`src/rtl/param_sync_fifo.sv`:
```
// param_sync_fifo: single-clock FIFO with configurable width and power-of-two depth.
// Provides a live fill level, almost-full/almost-empty thresholds and sticky
// overflow/underflow flags.
// Define PARAM_SYNC_FIFO_FWFT_EN at compile time for first-word-fall-through reads.
// Without it, d_out is a registered output that updates on each accepted read.
module param_sync_fifo #(
    parameter int W     = 8,
    parameter int D     = 32,
    parameter int AF_TH = D - 4,
    parameter int AE_TH = 4
) (
    input  logic                 r_clk,
    input  logic                 w_rst,
    input  logic                 w_en,
    input  logic [W-1:0]         d_in,
    input  logic                 r_en,
    input  logic                 clr_err,
    output logic [W-1:0]         d_out,
    output logic                 full,
    output logic                 empty,
    output logic                 almost_full,
    output logic                 almost_empty,
    output logic [$clog2(D):0]   level,
    output logic                 overflow,
    output logic                 underflow
);

    localparam int AW = $clog2(D);
    localparam logic [AW:0] D_LVL  = (AW+1)'(D);
    localparam logic [AW:0] AF_LVL = (AW+1)'(AF_TH);
    localparam logic [AW:0] AE_LVL = (AW+1)'(AE_TH);

    logic [W-1:0] mem [D];

    logic [AW:0] wr_ptr_q, wr_ptr_d;
    logic [AW:0] rd_ptr_q, rd_ptr_d;
    logic [AW:0] level_q, level_d;
    logic        full_q, full_d;
    logic        empty_q, empty_d;
    logic        afull_q, afull_d;
    logic        aempty_q, aempty_d;
    logic        ovf_q, ovf_d;
    logic        unf_q, unf_d;
    logic        wr_acc, rd_acc;

    // Accept decisions use the registered flags, and all flags derive from next-state level.
    always_comb begin
        wr_acc   = w_en && !full_q;
        rd_acc   = r_en && !empty_q;
        wr_ptr_d = wr_ptr_q + (AW+1)'(wr_acc);
        rd_ptr_d = rd_ptr_q + (AW+1)'(rd_acc);
        level_d  = level_q + (AW+1)'(wr_acc) - (AW+1)'(rd_acc);
        full_d   = (level_d == D_LVL);
        empty_d  = (level_d == '0);
        afull_d  = (level_d >= AF_LVL);
        aempty_d = (level_d <= AE_LVL);
        // A rejected request in the same cycle takes priority over clr_err.
        ovf_d    = (w_en && full_q)  ? 1'b1 : (clr_err ? 1'b0 : ovf_q);
        unf_d    = (r_en && empty_q) ? 1'b1 : (clr_err ? 1'b0 : unf_q);
    end

    // Control state register; reset discards contents by zeroing pointers and level.
    always_ff @(posedge r_clk) begin
        if (w_rst) begin
            wr_ptr_q <= '0;
            rd_ptr_q <= '0;
            level_q  <= '0;
            full_q   <= 1'b0;
            empty_q  <= 1'b1;
            afull_q  <= 1'b0;
            aempty_q <= 1'b1;
            ovf_q    <= 1'b0;
            unf_q    <= 1'b0;
        end else begin
            wr_ptr_q <= wr_ptr_d;
            rd_ptr_q <= rd_ptr_d;
            level_q  <= level_d;
            full_q   <= full_d;
            empty_q  <= empty_d;
            afull_q  <= afull_d;
            aempty_q <= aempty_d;
            ovf_q    <= ovf_d;
            unf_q    <= unf_d;
        end
    end

    // Storage array is never reset; only accepted writes update it.
    always_ff @(posedge r_clk) begin
        if (!w_rst && wr_acc) begin
            mem[wr_ptr_q[AW-1:0]] <= d_in;
        end
    end

`ifdef PARAM_SYNC_FIFO_FWFT_EN
    // Head word is presented combinationally from registered state; zero when empty.
    always_comb begin
        d_out = empty_q ? '0 : mem[rd_ptr_q[AW-1:0]];
    end
`else
    logic [W-1:0] dout_q, dout_d;

    // Registered read data holds until the next accepted read.
    always_comb begin
        dout_d = rd_acc ? mem[rd_ptr_q[AW-1:0]] : dout_q;
    end

    // Read data register, cleared by reset.
    always_ff @(posedge r_clk) begin
        if (w_rst) begin
            dout_q <= '0;
        end else begin
            dout_q <= dout_d;
        end
    end

    assign d_out = dout_q;
`endif

    assign full         = full_q;
    assign empty        = empty_q;
    assign almost_full  = afull_q;
    assign almost_empty = aempty_q;
    assign level        = level_q;
    assign overflow     = ovf_q;
    assign underflow    = unf_q;

endmodule

```
`config.mk`:
```
export PLATFORM = asap7
export DESIGN_NAME = param_sync_fifo
export DESIGN_NICKNAME = d
export VERILOG_FILES = /design/src/rtl/param_sync_fifo.sv
export SDC_FILE = /design/constraint.sdc
export NUM_CORES = 1
export LEC_CHECK = 0
export BUFFER_PORTS_ARGS = -buffer_cell BUFx2_ASAP7_75t_R
export CORE_MARGIN = 1
export CORE_UTILIZATION = 45
export CORNER = WC
export DETAILED_ROUTE_END_ITERATION = 16
export SYNTH_ARGS = -nofsm -noshare
export SYNTH_HDL_FRONTEND = slang
export SYNTH_SLANG_ARGS = --single-unit
```
`constraint.sdc`:
```
# times in ps, capacitances in fF
create_clock -name r_clk -period 660 [get_ports r_clk]
set_input_delay 66 -clock r_clk [delete_from_list [all_inputs] [get_ports r_clk]]
set_output_delay 66 -clock r_clk [all_outputs]
set_load 1 [all_outputs]
```
* Yosys cells after proc, flatten, opt, wreduce, memory -nomap -nowiden *
Memory sizes are Yosys's and may differ from the RTL's. A register that Yosys moved wholly into a read port is not among the register bits.
Cells that the tools add are included.

word-level totals
  input bits = 13
  word-level logic and storage cells = 33
  memories = 1
  output and inout bits = 20
  flip-flop bits (word level) = 24
  bits in writable memories = 256

operators by class
  reduce and logical (&&, ||, !) cells = 11
  multiplexer cells = 5
  $add $sub $neg = 4
  magnitude comparators = 2
  eq/ne operators = 1

memory list
  name  depth  width  rd ports  clocked after memory_dff  wr ports  RTL line  source
  mem   32     8      1         1                         1         33        logic [W-1:0] mem [D];

operators by type and width
  cell                count
  $add 6x1->6         3
  $eq 6x6->1 const B  1
  $ge 6x5->1 const B  1
  $le 6x3->1 const B  1
  $logic_not 6->1     1
  $sub 6x1->6         1
  $logic_and 1x1->1   5
  $mux 1              5
  $reduce_bool 2->1   2
  $logic_not 1->1     3

* Logic depth before layout (Yosys ltp) *
Gate-level depths: netlist of the first run.

  depth after elaboration = 5
  gate-level depth with buffers = 10
  depth with buffers taken out = 10

* Worst setup path before layout of the first run *
No wires, ideal clock.

  path type = register to register
  start point = reg full_q (netlist: full)
  end point = reg full_q (netlist: full)
  arrival = 537.5 ps
  data required time = 630.4 ps
  period minus slack after synthesis = 567.0 ps
  library setup time = 29.6 ps
  cell stages (with the launch flop) = 11
  setup slack = 93.0 ps
  path through = DFFHQNx1 AND2x2 XNOR2x2 OR2x2 FAx1 INVx1 OR4x1 OA21x2 XNOR2x2 AND4x1 AND3x1

on the way
  cells in the longest elaborated chain, start to end = 5

RTL lines
  item                    RTL line  source
  from (decl)             38        logic full_q, full_d;
  from (signal assigned)  78        full_q <= full_d;
  $logic_not 1->1         48        wr_acc = w_en && !full_q;
  $logic_and 1x1->1       48
  $add 6x1->6             52        level_d = level_q + (AW+1)'(wr_acc) - (AW+1)'(rd_acc);
  $sub 6x1->6             52
  $eq 6x6->1              53        full_d = (level_d == D_LVL);

No other way between the ends.
A chain may end at the register's enable or synchronous reset.

* Worst setup path after layout of the first run *
  start point = reg empty_q (netlist: empty)
  end point = reg full_q (netlist: full)

on the way
  cells in the longest elaborated chain, start to end = 4

RTL lines
  item                    RTL line  source
  from (decl)             39        logic empty_q, empty_d;
  from (signal assigned)  79        empty_q <= empty_d;
  $logic_not 1->1         49        rd_acc = r_en && !empty_q;
  $logic_and 1x1->1       49
  $sub 6x1->6             52
  $eq 6x6->1              53

No other way between the ends.

==> results of run 1 <==
-- area by class of cell --
cell class / count / share of cell area (%)
repair buffers: 55 / 2.15
inverters: 109 / 2.44
flip-flops and latches: 286 / 41.7
clock inverters: 1 / 0.0364
well taps: 152 / 2.22
multi-input cells: 983 / 46.7
clock buffers: 67 / 4.77
-- worst max-delay path, cell delays in order (launching register included) --
cell and delay (ps):
DFFHQNx1 89, AND2x2 45, BUFx2 57, AND2x2 54
FAx1 54, INVx1 27, OR4x1 61, OA21x2 30
XNOR2x2 51, AND4x1 50, AND3x1 39
-- repair_timing --
item                                   4_1_cts  5_1_grt
hold buffers                                 7        0
endpoints found under the hold margin        9        0
resized for setup                            0        0
-- metrics by stage --
stage          util, %  instance area [µm²]
4_1_cts           47.3                  200
3_3_place_gp      44.9                  190
3_5_place_dp      44.9                  190
5_1_grt           47.3                  200
6_report          47.3                  200
2_1_floorplan        -                  192
-- power groups by stage --
stage                     combinational, µW  sequential [µW]  clock (µW)
after CTS                               261              513         357
after global routing                    274              515         372
after floorplan                         232              520           0
final                                   261              513         353
after detailed placement                259              525           0
after global placement                  258              525           0
-- flip-flops by register name (all words and copies together), names as in the netlist --
signal / count
almost_empty: 1
almost_full: 1
d_out: 8
empty: 1
full: 1
level: 6
mem: 256
overflow: 1
rd_ptr_q: 5
underflow: 1
wr_ptr_q: 5
-- routing by layer --
layer	vias to the layer above	share of wire (%)
M1	4936	-
M2	6790	44
M3	520	47
M4	70	6.6
M5	0	2.1
M6	0	0
M7	-	0
-- cell usage after synthesis --
cell and number:
AND2x2 20, AND2x4 3, AND3x1 14, AND4x1 13, AND5x1 1, AO21x1 238, AO22x1 2, AO32x1 8
AO33x2 24, AOI21x1 2, BUFx12f 2, BUFx2 75, BUFx3 26, BUFx4f 4, BUFx6f 12, DFFHQNx1 286
FAx1 1, INVx1 105, INVx2 4, NAND2x1 219, NOR2x1 237, NOR2x2 10, OA211x2 65, OA21x2 58
OR2x2 3, OR3x1 9, OR4x1 32, OR5x1 10, XNOR2x1 1, XNOR2x2 12, XOR2x2 1
-- kinds of logic (layout without fill, tap and decap cells) --
kind of cell             after synthesis  after routing
buffers and inverters                228            232
AO/OA/AOI/OAI                        397            397
flip-flops                           286            286
adder cells (fa/ha/maj)                1              1
AND/OR/NAND/NOR                      571            571
XOR/XNOR                              14             14
-- worst min path at each step --
| stage | end | start | slack [ps] | cells after the start |
|---|---|---|---|---|
| floorplan | mem[3][7] | d_in[7] | 79 | 1 |
| detailed placement | mem[31][3] | mem[31][3] | 97 | 2 |
| global route | overflow | w_en | 4 | 4 |
| CTS | overflow | w_en | 9 | 4 |
| global placement | mem[31][3] | mem[31][3] | 97 | 2 |
| finish | overflow | w_en | 18 | 4 |
==> results_dict.tcl, run 1 <==
set metrics [dict create \
    synth_compound_area_share_pct 20.4 \
    die_w_um 22.7 \
    p_int_uw 811 \
    dp_slack_ps 79.3 \
    drive_gt1_share_pct 21.6 \
    synthDistinctLibCells 31 \
    final_nets 1487 \
    rsz0062_at_grt "no" \
    die_area_um2 514 \
    vdd_ir_drop_max_mv 2.26 \
    numCtsBuffers 38 \
    grt_pass1_wl_um 6000 \
    path_clk_slew_ps 22 \
    max_freq_mhz 1740 \
    critPathLaunch "empty" \
    tightest_slew_ps 250 \
    track_usage_pct 9.28 \
    post-cts-setup-buffer-count 0 \
    drc 0 \
    synth_comb_area_leader "simple AND/OR/NAND/NOR gates" \
    cts_root_buf "BUFx4" \
    period_needed_ps 574 \
    setup_viol_count_final 0 \
    grt_pass1_vias 10740 \
    dr.pass1.iters 4 \
    wl_m4_um 260 \
    hold_class "in -> reg" \
    seqPwrFrac_pct 45.5 \
    r2r_setup_slack_ps 86 \
    m3_length_um 1870 \
    synth-seq-cells 286 \
    final_cells 1653 \
    synth_fa_ha_area_share_pct 0.106 \
    syn_to_final_growth_pct 4.14 \
    htree_levels 2 \
    synth-simple-area-share_pct 26.9 \
    cts_sinks 286 \
    p_sw_uw 313 \
    synth_area_um2 192 \
    p_clk_share_pct 31.3 \
    io_pins 33 \
    clk_latency_ps 143 \
    detail_route.iter0.violations 317 \
    top_usage_layer "M2" \
    critical_path_class "reg -> reg" \
    port_buffers 32 \
    drt-total-wl_um 3950 \
    hold_slack_ps 18.4 \
    required_ps 785 \
    die_h_um 22.7 \
    tns_ps 0 \
    yosys.area.top_type "DFFHQNx1" \
    ys_warn_count 1 \
    start_util_pct 45.4 \
    layout_common_cells "DFFHQNx1 (285), AO21x1 (238), NOR2x1 (237)" \
    regArea_um2 83.4 \
    final_common_cell "DFFHQNx1" \
    post-route-period-util_pct 87.0 \
    grt.overflow.total 0 \
    endpoint "full" \
    fin_ws_ps 85.6 \
    avgSynthCellArea_um2 0.128 \
    cp_max_fo 14 \
    start_kind "register" \
    grt_max_degree 64 \
    ys_seq_area_share_pct 43.4 \
    worstRegToRegCells 10 \
    comb_power_share_pct 23.2 \
    p_per_area_nw_per_um2 5630 \
    netlist.area_leader.share_pct 43.4 \
    gp_congestion 0.542 \
    ant_nets 0 \
    synth_area_leaders "DFFHQNx1 (43%), AO21x1 (11%), NOR2x1 (11%)" \
    critPathArrivalTime_ps 700 \
    cts_buffer_depth 3 \
    finalPower_uw 1130 \
    hold_violations 0 \
    maxCapViolCount 0 \
    vias 12316 \
    use_m2_pct 23.3 \
    diodes 0 \
    multiInputGateArea_um2 93.4 \
    wl_per_cell_um 2.39 \
    rows 76 \
    use_m3_pct 18.1 \
    switching_share_pct 27.8 \
    crit-reg2reg-capture "full" \
    num-fill-cells 2169 \
    viasPerCell 7.45 \
    skew_ps 10.1 \
    dp_hpwl_um 2410 \
    p_leak_uw 2.32 \
    synth_xor_area_share_pct 1.18 \
    r2r_start "empty" \
    placed_cells 1578 \
    relSlewSlack_pct 21.9 \
    crit_path_end_kind "register" \
    slew_viol_final 0 \
    cts_tree "done" \
    synthCells 1497 \
    m2_length_um 1740 \
    syn-num-nets 1511 \
    use_m4_pct 1.85 \
    coreArea_um2 423 \
    status "completed" \
]
No activity file was read; power rests on OpenSTA's default activity.
==> run 2: changes to the inputs <==
--- a/config.mk
+++ b/config.mk
@@ -10,6 +10,8 @@
 export CORE_UTILIZATION = 45
 export CORNER = WC
 export DETAILED_ROUTE_END_ITERATION = 16
+export MAX_ROUTING_LAYER = M5
 export SYNTH_ARGS = -nofsm -noshare
 export SYNTH_HDL_FRONTEND = slang
 export SYNTH_SLANG_ARGS = --single-unit
+export TNS_END_PERCENT = 10
==> results_dict.tcl, run 2 (synthesis gave the netlist of run 1 again) <==
set metrics [dict create \
    status "completed" \
    crit_path_end_kind "register" \
    critical_path_class "reg -> reg" \
    m3_length_um 1850 \
    start_util_pct 45.4 \
    layout_common_cells "DFFHQNx1 (285), AO21x1 (238), NOR2x1 (237)" \
    start_kind "register" \
    p_leak_uw 2.30 \
    crit_slowest_cell "DFFHQNx1" \
    cts_buffer_depth 3 \
    cp_max_fo 14 \
    grt_pass1_wl_um 6030 \
    track_usage_pct 12.2 \
    grt_pass1_vias 10985 \
    path_common_cell "AND2x2" \
    place_area_um2 190 \
    syn_to_final_growth_pct 3.49 \
    clk_latency_ps 143 \
    tns_ps 0 \
    final_common_cell "DFFHQNx1" \
    vias 12250 \
    detail_route.iter0.violations 324 \
    design_area_um2 199 \
    relSlewSlack_pct 14.9 \
    dr.pass1.iters 3 \
    final_nets 1487 \
    p_per_area_nw_per_um2 5520 \
    maxCapViolCount 0 \
    period_needed_ps 568 \
    critPathArrivalTime_ps 693 \
    slowest_delay_ps 89 \
    drive_gt1_share_pct 20.9 \
    hold_class "in -> reg" \
    gp_congestion 0.591 \
    dp_slack_ps 83.6 \
    grt.overflow.total 0 \
    m2_length_um 1780 \
    coreArea_um2 423 \
    diodes 0 \
    ant_nets 0 \
    skew_ps 9.99 \
    drc 0 \
    largest_reg_flops 256 \
    die_w_um 22.7 \
    vdd_ir_drop_max_mv 1.52 \
    path_clk_slew_ps 22 \
    wl_m4_um 225 \
    max_freq_mhz 1760 \
    drt-total-wl_um 3960 \
    grt_max_degree 64 \
    cts_resized 0 \
    fin_ws_ps 92.0 \
    path_cells "AND2x2 > BUFx2 > AND2x2 > FAx1 > INVx1 > OR4x1 > OA21x2 > XNOR2x2 > AND4x1 > AND3x1" \
    required_ps 785 \
    rows 76 \
    cts_root_buf "BUFx4" \
    final_util_pct 47.0 \
    htree_levels 2 \
    setup_viol_count_final 0 \
    post-route-period-util_pct 86.1 \
    rsz0062_at_grt "no" \
    cts_sinks 286 \
    die_h_um 22.7 \
    viasPerCell 7.47 \
    slew_viol_final 0 \
    die_area_um2 514 \
    tightest_slew_ps 272 \
    numCtsBuffers 38 \
    hold_violations 0 \
    cts_tree "done" \
    wl_per_cell_um 2.41 \
    io_pins 33 \
    dp_hpwl_um 2420 \
    port_buffers 32 \
]
-- run 2: cell count changes in the layout (fill, tap and decap cells not counted) --
cell	previous run	this run
BUFx2	63	55
BUFx5	1	2
BUFx3	2	1
BUFx8	36	34
BUFx4f	11	8
-- run 2: worst paths after layout --
path / start / endpoint / slack, ps / cells after the start
worst max-delay path: empty / full / 92 / 10
worst min-delay path: w_en / overflow / 19 / 4
worst max register to register: empty / full / 92 / 10
worst min register to register: mem[31][7] / mem[31][7] / 98 / 2
-- run 2: metrics by stage --
stage	hold WS, ps	std cells	total power [µW]
finish	19.4	1640	1100
global placement	97.5	1578	784
detailed placement	97.4	1578	784
floorplan	78.7	1497	751
global route	5.69	1640	1130
CTS	9.07	1640	1100
-- run 2: cell type report --
cell class	instances	area [µm²]
Sequential cell	286	83.4
Inverter	109	4.88
Multi-Input combinational cell	983	93.4
Fill cell	2185	224
Timing Repair Buffer	55	4.33
Tap cell	152	4.43
Clock inverter	1	0.0729
Clock buffer	54	8.27
-- run 2: per-layer routing --
layer / track usage (%) / part of all wire [%] / up-vias
M6: - / 0 / 0
M4: 1.86 / 5.7 / 83
M5: 2.27 / 2.6 / 0
M1: - / - / 4923
M2: 23.3 / 45 / 6791
M3: 18.3 / 47 / 453
M7: - / 0 / -
-- run 2: power breakdown --
part           switching, µW  leakage [µW]  total (µW)  internal (µW)
Clock                    141         0.152         324            182
Sequential              33.4         0.929         512            477
Combinational            132          1.22         262            128
-- run 2: what timing repair did --
item | 4_1_cts | 5_1_grt
endpoints found under the setup margin | 0 | 0
hold buffers | 7 | 0
endpoints found under the hold margin | 9 | 0
setup buffers | 0 | 0
-- run 2: critical path: cells and delay by family (launching register included) --
kind / cells / cell delay (ps)
AND/OR/NAND/NOR: 5 / 247
flip-flops: 1 / 89
buffers and inverters: 2 / 81
adder cells (fa/ha/maj): 1 / 53
XOR/XNOR: 1 / 50
AO/OA/AOI/OAI: 1 / 29
==> run 3: changes to the inputs <==
==> constraint.sdc (replaced) <==
# times in ps, capacitances in fF
create_clock -name r_clk -period 590 [get_ports r_clk]
set_input_delay 59 -clock r_clk [delete_from_list [all_inputs] [get_ports r_clk]]
set_output_delay 59 -clock r_clk [all_outputs]
set_load 1 [all_outputs]
==> results_dict.tcl, run 3 (synthesis gave the netlist of run 1 again) <==
set metrics [dict create \
    start_util_pct 45.4 \
    required_ps 719 \
    die_area_um2 514 \
    final_nets 1511 \
    ant_nets 0 \
    setup_viol_count_final 0 \
    r2r_start "empty" \
    max_freq_mhz 1870 \
    io_pins 33 \
    port_buffers 32 \
    finalPower_uw 1290 \
    status "completed" \
    coreArea_um2 423 \
    tightest_slew_ps 247 \
    vias 12447 \
    post-route-period-util_pct 90.6 \
    num-fill-cells 2175 \
    hold-path-cell-count 4 \
    grt_pass1_vias 10992 \
    rsz0062_at_grt "no" \
    layout_common_cells "DFFHQNx1 (285), AO21x1 (238), NOR2x1 (237)" \
    hold_class "in -> reg" \
    tns_ps 0 \
    track_usage_pct 12.2 \
    relSlewSlack_pct 22.7 \
    cp_max_fo 4 \
    postCtsHoldBufs 10 \
    slowest_delay_ps 88 \
    numCtsBuffers 39 \
    largest_reg_flops 256 \
    regArea_um2 83.4 \
    hold_slack_ps 16.2 \
    slew_viol_final 0 \
    post-cts-setup-buffer-count 0 \
    grt_max_degree 78 \
    skew_ps 13.4 \
    cts_root_buf "BUFx4" \
    r2r_setup_slack_ps 55 \
    gp_congestion 0.597 \
    maxCapViolCount 0 \
    crit-reg2reg-capture "full" \
    multiInputGateArea_um2 93.4 \
    critPathArrivalTime_ps 664 \
    vdd_ir_drop_max_mv 3.16 \
    syn_to_final_growth_pct 5.51 \
    htree_levels 2 \
    final_common_cell "DFFHQNx1" \
    min-delay-start "w_rst" \
    die_h_um 22.7 \
    critical_path_class "reg -> reg" \
    detail_route.iter0.violations 251 \
    crit_buf_inv 1 \
    clk_latency_ps 147 \
    path_cells "AND2x2 > XNOR2x2 > OR2x2 > FAx1 > INVx1 > OR4x1 > OA21x2 > XNOR2x2 > AND4x1 > AND3x1" \
    drc 0 \
    rows 76 \
    critical-path-top-delay-family "simple AND/OR/NAND/NOR gates" \
    dr.pass1.iters 4 \
    period_needed_ps 535 \
    p_leak_uw 2.38 \
    holdPathEnd "almost_full" \
    cts_resized 0 \
    dp_hpwl_um 2430 \
    cts_tree "done" \
    worstRegToRegCells 10 \
    cts_sinks 286 \
    path_common_cell "XNOR2x2" \
    grt.overflow.total 0 \
    cts_buffer_depth 3 \
    p_per_area_nw_per_um2 6340 \
    diodes 0 \
    drt-total-wl_um 3970 \
    hold_violations 0 \
    start_kind "register" \
    crit_path_end_kind "register" \
    wl_per_cell_um 2.37 \
    die_w_um 22.7 \
    crit_cells 10 \
    viasPerCell 7.42 \
    crit_slowest_cell "DFFHQNx1" \
    grt_pass1_wl_um 6040 \
    path_clk_slew_ps 22 \
    drive_gt1_share_pct 22.9 \
]
run 3: changes by cell type in the layout (fill, tap and decap cells not counted), sizes merged:
cell / previous run / this run
BUF: 109 / 147
run 3: where the power goes:
| group | internal [µW] | switching, µW |
|---|---|---|
| clock | 252 | 165 |
| combinational | 146 | 149 |
| sequential | 534 | 37.8 |
| total | 932 | 352 |
run 3: layout make-up:
type | count | area share, %
timing repair buffer | 78 | 3.06
inverter | 109 | 2.41
clock inverter | 1 | 0.0360
clock buffer | 69 | 5.06
multi-input combinational | 983 | 46.1
tap | 152 | 2.19
sequential | 286 | 41.2
run 3: per-layer routing:
metal	GRT usage, %	routed length [µm]	vias to the layer above
M1	-	-	4985
M2	23.7	1800	6905
M3	18.1	1830	488
M4	2.34	265	69
M5	1.58	73	0
M6	-	0	0
M7	-	0	-
run 3: how the worst max path moves through the flow:
stage                from    to  slack, ps
floorplan            full  full         23
global placement     w_en  full         38
detailed placement   w_en  full         39
CTS                 empty  full         54
global route        empty  full         38
finish              empty  full         55
run 3: worst reg2reg max path, stage by stage (launching register included):
cell and delay, ps:
DFFHQNx1 88, AND2x2 42, XNOR2x2 58, OR2x2 40, FAx1 42, INVx1 21
OR4x1 59, OA21x2 29, XNOR2x2 50, AND4x1 49, AND3x1 39
run 3: metrics by stage:
| step | util [%] | cell area (µm²) | std cells | worst slack (ps) |
|---|---|---|---|---|
| after floorplan | - | 192 | 1497 | 23.0 |
| after global placement | 45.3 | 192 | 1597 | 38.0 |
| after detailed placement | 45.3 | 192 | 1597 | 38.8 |
| after CTS | 47.9 | 203 | 1677 | 54.2 |
| after global routing | 47.9 | 203 | 1678 | 38.5 |
| final | 47.9 | 203 | 1678 | 55.3 |
